--- src/rtl/riscv_muldiv_unit.sv ---
// riscv_muldiv_unit: iterative RV32M/RV64M multiply/divide unit beside the ALU.
// Multiply takes one registered cycle; divide/remainder is radix-2 restoring,
// one quotient bit per cycle. freeze_pipe stalls the pipeline until DONE.
// Ports: clk, rst (async, active-low), start_i, op_i (funct3), a_i, b_i,
//   kill_i (flush/trap abort), freeze_pipe, busy_o, done_o (1-cycle pulse),
//   result_o (held until the next result), div_zero_o (with done_o).
// Optional build macro: RISCV_MULDIV_EARLY_OUT_EN -- divide by zero and signed
//   overflow finish straight from the start cycle (IDLE -> DONE).
module riscv_muldiv_unit #(
    parameter int XLEN = 32
) (
    input  logic            clk,
    input  logic            rst,
    input  logic            start_i,
    input  logic [2:0]      op_i,
    input  logic [XLEN-1:0] a_i,
    input  logic [XLEN-1:0] b_i,
    input  logic            kill_i,
    output logic            freeze_pipe,
    output logic            busy_o,
    output logic            done_o,
    output logic [XLEN-1:0] result_o,
    output logic            div_zero_o
);

    localparam int CNT_W = $clog2(XLEN + 1);
    localparam logic [CNT_W-1:0] CNT_LAST = CNT_W'(XLEN);
    localparam logic [XLEN-1:0] MIN_NEG = {1'b1, {(XLEN-1){1'b0}}};

    typedef enum logic [1:0] {
        S_IDLE,
        S_MUL,
        S_DIV,
        S_DONE
    } state_t;

    state_t state, state_n;

    logic [1:0]      op_q;
    logic [XLEN-1:0] a_q;
    logic [XLEN-1:0] b_q;
    logic [XLEN-1:0] dvd;
    logic [XLEN-1:0] dsr;
    logic [XLEN-1:0] rem;
    logic [CNT_W-1:0] cnt;
    logic            neg_a;
    logic            neg_b;
    logic            dz_q;
    logic            ovf_q;

    // Start-cycle decode
    logic            accept;
    logic            div_sgn;
    logic            a_neg;
    logic            b_neg;
    logic            b_zero;
    logic            ovf;
    logic [XLEN-1:0] a_mag;
    logic [XLEN-1:0] b_mag;

    assign accept  = (state == S_IDLE) & start_i & ~kill_i;
    assign div_sgn = op_i[2] & ~op_i[0];
    assign a_neg   = div_sgn & a_i[XLEN-1];
    assign b_neg   = div_sgn & b_i[XLEN-1];
    assign a_mag   = a_neg ? -a_i : a_i;
    assign b_mag   = b_neg ? -b_i : b_i;
    assign b_zero  = (b_i == '0);
    // Only DIV/REM can overflow: -2^(XLEN-1) / -1
    assign ovf     = div_sgn & (a_i == MIN_NEG) & (b_i == '1);

`ifdef RISCV_MULDIV_EARLY_OUT_EN
    logic            early;
    logic [XLEN-1:0] early_res;

    assign early = op_i[2] & (b_zero | ovf);

    always_comb begin
        early_res = '0;
        if (b_zero) begin
            early_res = op_i[1] ? a_i : '1;
        end else begin
            early_res = op_i[1] ? '0 : a_i;
        end
    end
`endif

    // Multiply: sign-extend to 2*XLEN so one unsigned product
    // covers signed, mixed and unsigned forms.
    logic            mul_sa;
    logic            mul_sb;
    logic [2*XLEN-1:0] prod;
    logic [XLEN-1:0] mul_res;

    assign mul_sa  = (op_q == 2'd1 || op_q == 2'd2) & a_q[XLEN-1];
    assign mul_sb  = (op_q == 2'd1) & b_q[XLEN-1];
    assign prod    = {{XLEN{mul_sa}}, a_q} * {{XLEN{mul_sb}}, b_q};
    assign mul_res = (op_q == 2'd0) ? prod[XLEN-1:0]
                                    : prod[2*XLEN-1:XLEN];

    // One restoring step; quotient bits shift into dvd
    logic [XLEN:0]   shifted;
    logic            ge;
    logic [XLEN-1:0] diff;
    logic [XLEN-1:0] rem_nx;
    logic [XLEN-1:0] dvd_nx;

    assign shifted = {rem, dvd[XLEN-1]};
    assign ge      = shifted >= {1'b0, dsr};
    // When ge holds the true difference is below dsr, so XLEN bits suffice
    assign diff    = shifted[XLEN-1:0] - dsr;
    assign rem_nx  = ge ? diff : shifted[XLEN-1:0];
    assign dvd_nx  = {dvd[XLEN-2:0], ge};

    logic [XLEN-1:0] div_res;

    always_comb begin
        div_res = '0;
        if (dz_q) begin
            div_res = op_q[1] ? a_q : '1;
        end else if (ovf_q) begin
            div_res = op_q[1] ? '0 : a_q;
        end else if (op_q[1]) begin
            div_res = neg_a ? -rem : rem;
        end else begin
            div_res = (neg_a ^ neg_b) ? -dvd : dvd;
        end
    end

    always_ff @(posedge clk or negedge rst) begin
        if (!rst) begin
            state <= S_IDLE;
        end else begin
            state <= state_n;
        end
    end

    always_comb begin
        state_n     = state;
        freeze_pipe = 1'b0;
        busy_o      = (state != S_IDLE);
        done_o      = 1'b0;
        div_zero_o  = 1'b0;
        unique case (state)
            S_IDLE: begin
                freeze_pipe = start_i & ~kill_i;
                if (accept) begin
                    state_n = op_i[2] ? S_DIV : S_MUL;
`ifdef RISCV_MULDIV_EARLY_OUT_EN
                    if (early) begin
                        state_n = S_DONE;
                    end
`endif
                end
            end
            S_MUL: begin
                freeze_pipe = 1'b1;
                state_n     = kill_i ? S_IDLE : S_DONE;
            end
            S_DIV: begin
                freeze_pipe = 1'b1;
                if (kill_i) begin
                    state_n = S_IDLE;
                end else if (cnt == CNT_LAST) begin
                    state_n = S_DONE;
                end
            end
            S_DONE: begin
                done_o     = ~kill_i;
                div_zero_o = dz_q & ~kill_i;
                state_n    = S_IDLE;
            end
            default: begin
                state_n = S_IDLE;
            end
        endcase
    end

    always_ff @(posedge clk or negedge rst) begin
        if (!rst) begin
            op_q     <= '0;
            a_q      <= '0;
            b_q      <= '0;
            dvd      <= '0;
            dsr      <= '0;
            rem      <= '0;
            cnt      <= '0;
            neg_a    <= 1'b0;
            neg_b    <= 1'b0;
            dz_q     <= 1'b0;
            ovf_q    <= 1'b0;
            result_o <= '0;
        end else begin
            if (accept) begin
                op_q  <= op_i[1:0];
                a_q   <= a_i;
                b_q   <= b_i;
                dvd   <= a_mag;
                dsr   <= b_mag;
                rem   <= '0;
                cnt   <= '0;
                neg_a <= a_neg;
                neg_b <= b_neg;
                dz_q  <= op_i[2] & b_zero;
                ovf_q <= ovf;
`ifdef RISCV_MULDIV_EARLY_OUT_EN
                if (early) begin
                    result_o <= early_res;
                end
`endif
            end
            if (state == S_MUL && !kill_i) begin
                result_o <= mul_res;
            end
            if (state == S_DIV && !kill_i) begin
                if (cnt == CNT_LAST) begin
                    result_o <= div_res;
                end else begin
                    rem <= rem_nx;
                    dvd <= dvd_nx;
                    cnt <= cnt + CNT_W'(1);
                end
            end
        end
    end

endmodule

--- config.mk ---
export PLATFORM = ihp-sg13g2
export DESIGN_NAME = riscv_muldiv_unit
export DESIGN_NICKNAME = d
export VERILOG_FILES = /design/src/rtl/riscv_muldiv_unit.sv
export SDC_FILE = /design/constraint.sdc
export NUM_CORES = 2
export LEC_CHECK = 0
export ABC_CLOCK_PERIOD_IN_PS = 7950
export BUFFER_PORTS_ARGS = -buffer_cell sg13g2_buf_1
export CORE_ASPECT_RATIO = 1.75
export CORE_MARGIN = 24
export CORE_UTILIZATION = 45
export DETAILED_ROUTE_END_ITERATION = 10
export PLACE_DENSITY = 0.62
export REMOVE_ABC_BUFFERS = 1
export SLEW_MARGIN = 20
export SYNTH_ARGS = -nofsm -noshare
export SYNTH_HDL_FRONTEND = slang
export SYNTH_SLANG_ARGS = --single-unit
--- constraint.sdc ---
create_clock -name clk -period 7.95 [get_ports clk]
set_clock_uncertainty 0.2 [all_clocks]
set_input_delay 0.3975 -clock clk [delete_from_list [all_inputs] [get_ports clk]]
set_output_delay 0.3975 -clock clk [all_outputs]
set_load 0.02 [all_outputs]
==> results_dict.tcl <==
set metrics [dict create \
    grt_overflow 0 \
    critPathLaunchType "register" \
    viasPerCell 7.03 \
    slowest_delay_ns 0.33 \
    critPathSlowestCell "o21ai_1" \
    critPathKind "reg2reg" \
    die_w_um 449 \
    initial_utilization 0.452 \
    min_path_cells 2 \
    cp-end-kind "register" \
    tns_ns 0 \
    final_area_um2 122000 \
    die_area_um2 337000 \
    outcome "completed" \
    nNetsFinal 11361 \
    cpMostUsedCell "o21ai_1" \
    root_buffer "buf_16" \
    max_cap_violations 0 \
    nWellTaps 0 \
    ctsHoldBuffers 0 \
    drv_fanout 0 \
    grt_pass1_vias 67994 \
    dr.pass1.iters 5 \
    clock_latency_ns 0.27 \
    wirelength_mm 363 \
    netlist_instances 11623 \
    reg2reg_depth 42 \
    maxSlewViolCount 0 \
    hp-class "reg2reg" \
    areaGrowthSynthToFinish_pct -3.57 \
    num_rows 185 \
    antenna_found_initial 2 \
    htreeDepth 2 \
    synth-seq-cells 205 \
    grt_pass1_wl_mm 520 \
    max_freq_mhz 135 \
    wirelength_metal2_mm 178 \
    hold_viol_final 0 \
    ant_nets 0 \
    rsz0062_at_grt "false" \
    cts_sinks 205 \
    die_height_um 750 \
    synthDistinctLibCells 37 \
    arrival_ns 7.32 \
    drtIter0Drc 7559 \
    syn-cell-area_um2 127000 \
    coreArea_um2 280000 \
    clockBufferDepth 3 \
    reg2reg_from "a_q[1]" \
    wl_metal4_mm 62.9 \
    crit_path_start "a_q[1]" \
    tightest_slew_ns 0.944 \
    placed_cell_area_um2 121000 \
    io_pins 107 \
    track_usage 0.133 \
    reg2reg_slack_ns 0.57 \
    regToRegEndpoint "result_o[29]" \
    grt_max_degree 9 \
    ys_warn_count 1 \
    drc 0 \
    place_hpwl_mm 316 \
    setup_viol 0 \
    cts-buffers-inserted 31 \
    dp_cells 11253 \
    period_share 0.928 \
    io_buffers 106 \
    cts_tree "done" \
    clk_pin_slew_worst_paths_ns 0.03 \
    worst_hold_path.endpoint "dsr[3]" \
    fin_crit_ns 7.38 \
    wire_per_inst_um 32.1 \
    gp_congestion 0.584 \
    hold_path.startpoint "dsr[3]" \
    syn_avg_cell_area_um2 10.9 \
    relSlewSlack 0.624 \
    drive_above_1_share 0.0162 \
    cp_data_required_time_ns 7.88 \
    wl_metal3_mm 121 \
    path_max_fanout 8 \
    instances_no_fill 11296 \
    yosysSeqAreaShare 0.0793 \
    hold_ws_ns 0.0902 \
    vias 79419 \
]
[critical path, delay by kind of cell, from the launching register on]
kind                      cells  cell delay, ns
AOI/OAI and AO/OA            20            3.25
buffers and inverters         9            1.47
xor gates and xnor gates      8            1.37
and+or+nand+nor               5            0.62
DFF                           1            0.30
[layout by cell type (no fill, tap or decap), drive strengths merged]
master     count
or4           17
or2          229
nor2         736
dfrbpq       205
and2         282
mux2          86
xor2         563
nor4          45
a21oi        720
antennanp      5
nand2       1885
or3           82
a221oi       102
a21o         275
o21ai       1246
xnor2       1799
nand2b       256
a22oi        356
and3          70
nand3b        47
nor2b        130
nor3         180
and4          29
inv          250
buf         1179
nand3        245
nand4        277
[area by class of cell]
class                      count  area [µm²]
antenna                        5        27.2
clock buffer                  34        1520
fill                       18308      158000
inverter                     250        1360
multi-input combinational   9657      100000
sequential                   205       10000
timing repair buffer        1145        8870
[how the worst max path moves through the flow]
stage | end | slack, ns | cells past startpoint
2_1_floorplan | result_o[31] | 0.66 | 28
3_3_place_gp | result_o[29] | 0.54 | 41
3_5_place_dp | result_o[29] | 0.42 | 41
4_1_cts | result_o[29] | 0.35 | 41
5_1_grt | result_o[29] | 0.02 | 42
6_report | result_o[29] | 0.57 | 42
[what timing repair did]
action,in CTS,in global routing
setup buffers,0,4
resized for setup,0,2
endpoints found under the setup margin,0,3
[flip-flops by register name, indices dropped and copies added, names as in the netlist]
signal / cells
result_o: 32
neg_b: 1
state: 2
dz_q: 1
neg_a: 1
op_q: 2
cnt: 6
dvd: 32
rem: 32
b_q: 32
dsr: 31
ovf_q: 1
a_q: 32
[cells in the mapped netlist]
| library cell | n | area share |
|---|---|---|
| nand4_1 | 277 | 0.024 |
| buf_1 | 974 | 0.056 |
| xor2_1 | 563 | 0.065 |
| inv_2 | 1 | 0.000057 |
| nand3b_1 | 47 | 0.0047 |
| nor2_1 | 736 | 0.042 |
| nand2_2 | 4 | 0.00034 |
| or4_1 | 17 | 0.0019 |
| nor4_2 | 4 | 0.00069 |
| and4_1 | 29 | 0.0033 |
| buf_4 | 185 | 0.021 |
| nor4_1 | 41 | 0.0035 |
| a21o_1 | 275 | 0.028 |
| xnor2_1 | 1799 | 0.21 |
| nand2_1 | 1881 | 0.11 |
| nand3_1 | 245 | 0.018 |
| and3_2 | 1 | 0.00010 |
| buf_8 | 118 | 0.022 |
| mux2_1 | 86 | 0.012 |
| nand2b_1 | 256 | 0.018 |
| a221oi_1 | 102 | 0.012 |
| and3_1 | 69 | 0.0069 |
| a22oi_1 | 356 | 0.030 |
| buf_16 | 8 | 0.0029 |
| a21oi_1 | 715 | 0.051 |
| or3_1 | 82 | 0.0082 |
| inv_1 | 249 | 0.011 |
| nor3_2 | 2 | 0.00026 |
| nor2b_2 | 1 | 0.00010 |
| buf_2 | 226 | 0.016 |
| and2_1 | 282 | 0.020 |
| nor3_1 | 178 | 0.013 |
| dfrbpq_1 | 205 | 0.079 |
| a21oi_2 | 5 | 0.00057 |
| or2_1 | 229 | 0.016 |
| o21ai_1 | 1246 | 0.089 |
| nor2b_1 | 129 | 0.0092 |
[layer usage]
| metal | vias to the layer above | part of all wire | track usage |
|---|---|---|---|
| Metal1 | 37579 | - | - |
| Metal2 | 36449 | 0.49 | 0.357 |
| Metal3 | 5306 | 0.33 | 0.156 |
| Metal4 | 85 | 0.17 | 0.0441 |
| Metal5 | - | 0.0011 | 0 |
[cells by family after synthesis]
kind of cell | count (synthesis) | share of synthesized area
AOI/OAI and AO/OA | 2699 | 0.211
xor gates and xnor gates | 2362 | 0.271
buffers and inverters | 1761 | 0.129
DFF | 205 | 0.0793
muxes | 86 | 0.0123
and+or+nand+nor | 4510 | 0.298
[stage by stage]
step / setup slack (ns) / utilization
after detailed placement: 0.422 / 0.430
final: 0.569 / 0.436
after global placement: 0.539 / 0.430
after global routing: 0.0226 / 0.436
after CTS: 0.353 / 0.436
after floorplan: 0.656 / -
Power is not shown: default switching activity piles up to over one toggle a cycle in this logic, so the estimate is an artifact.
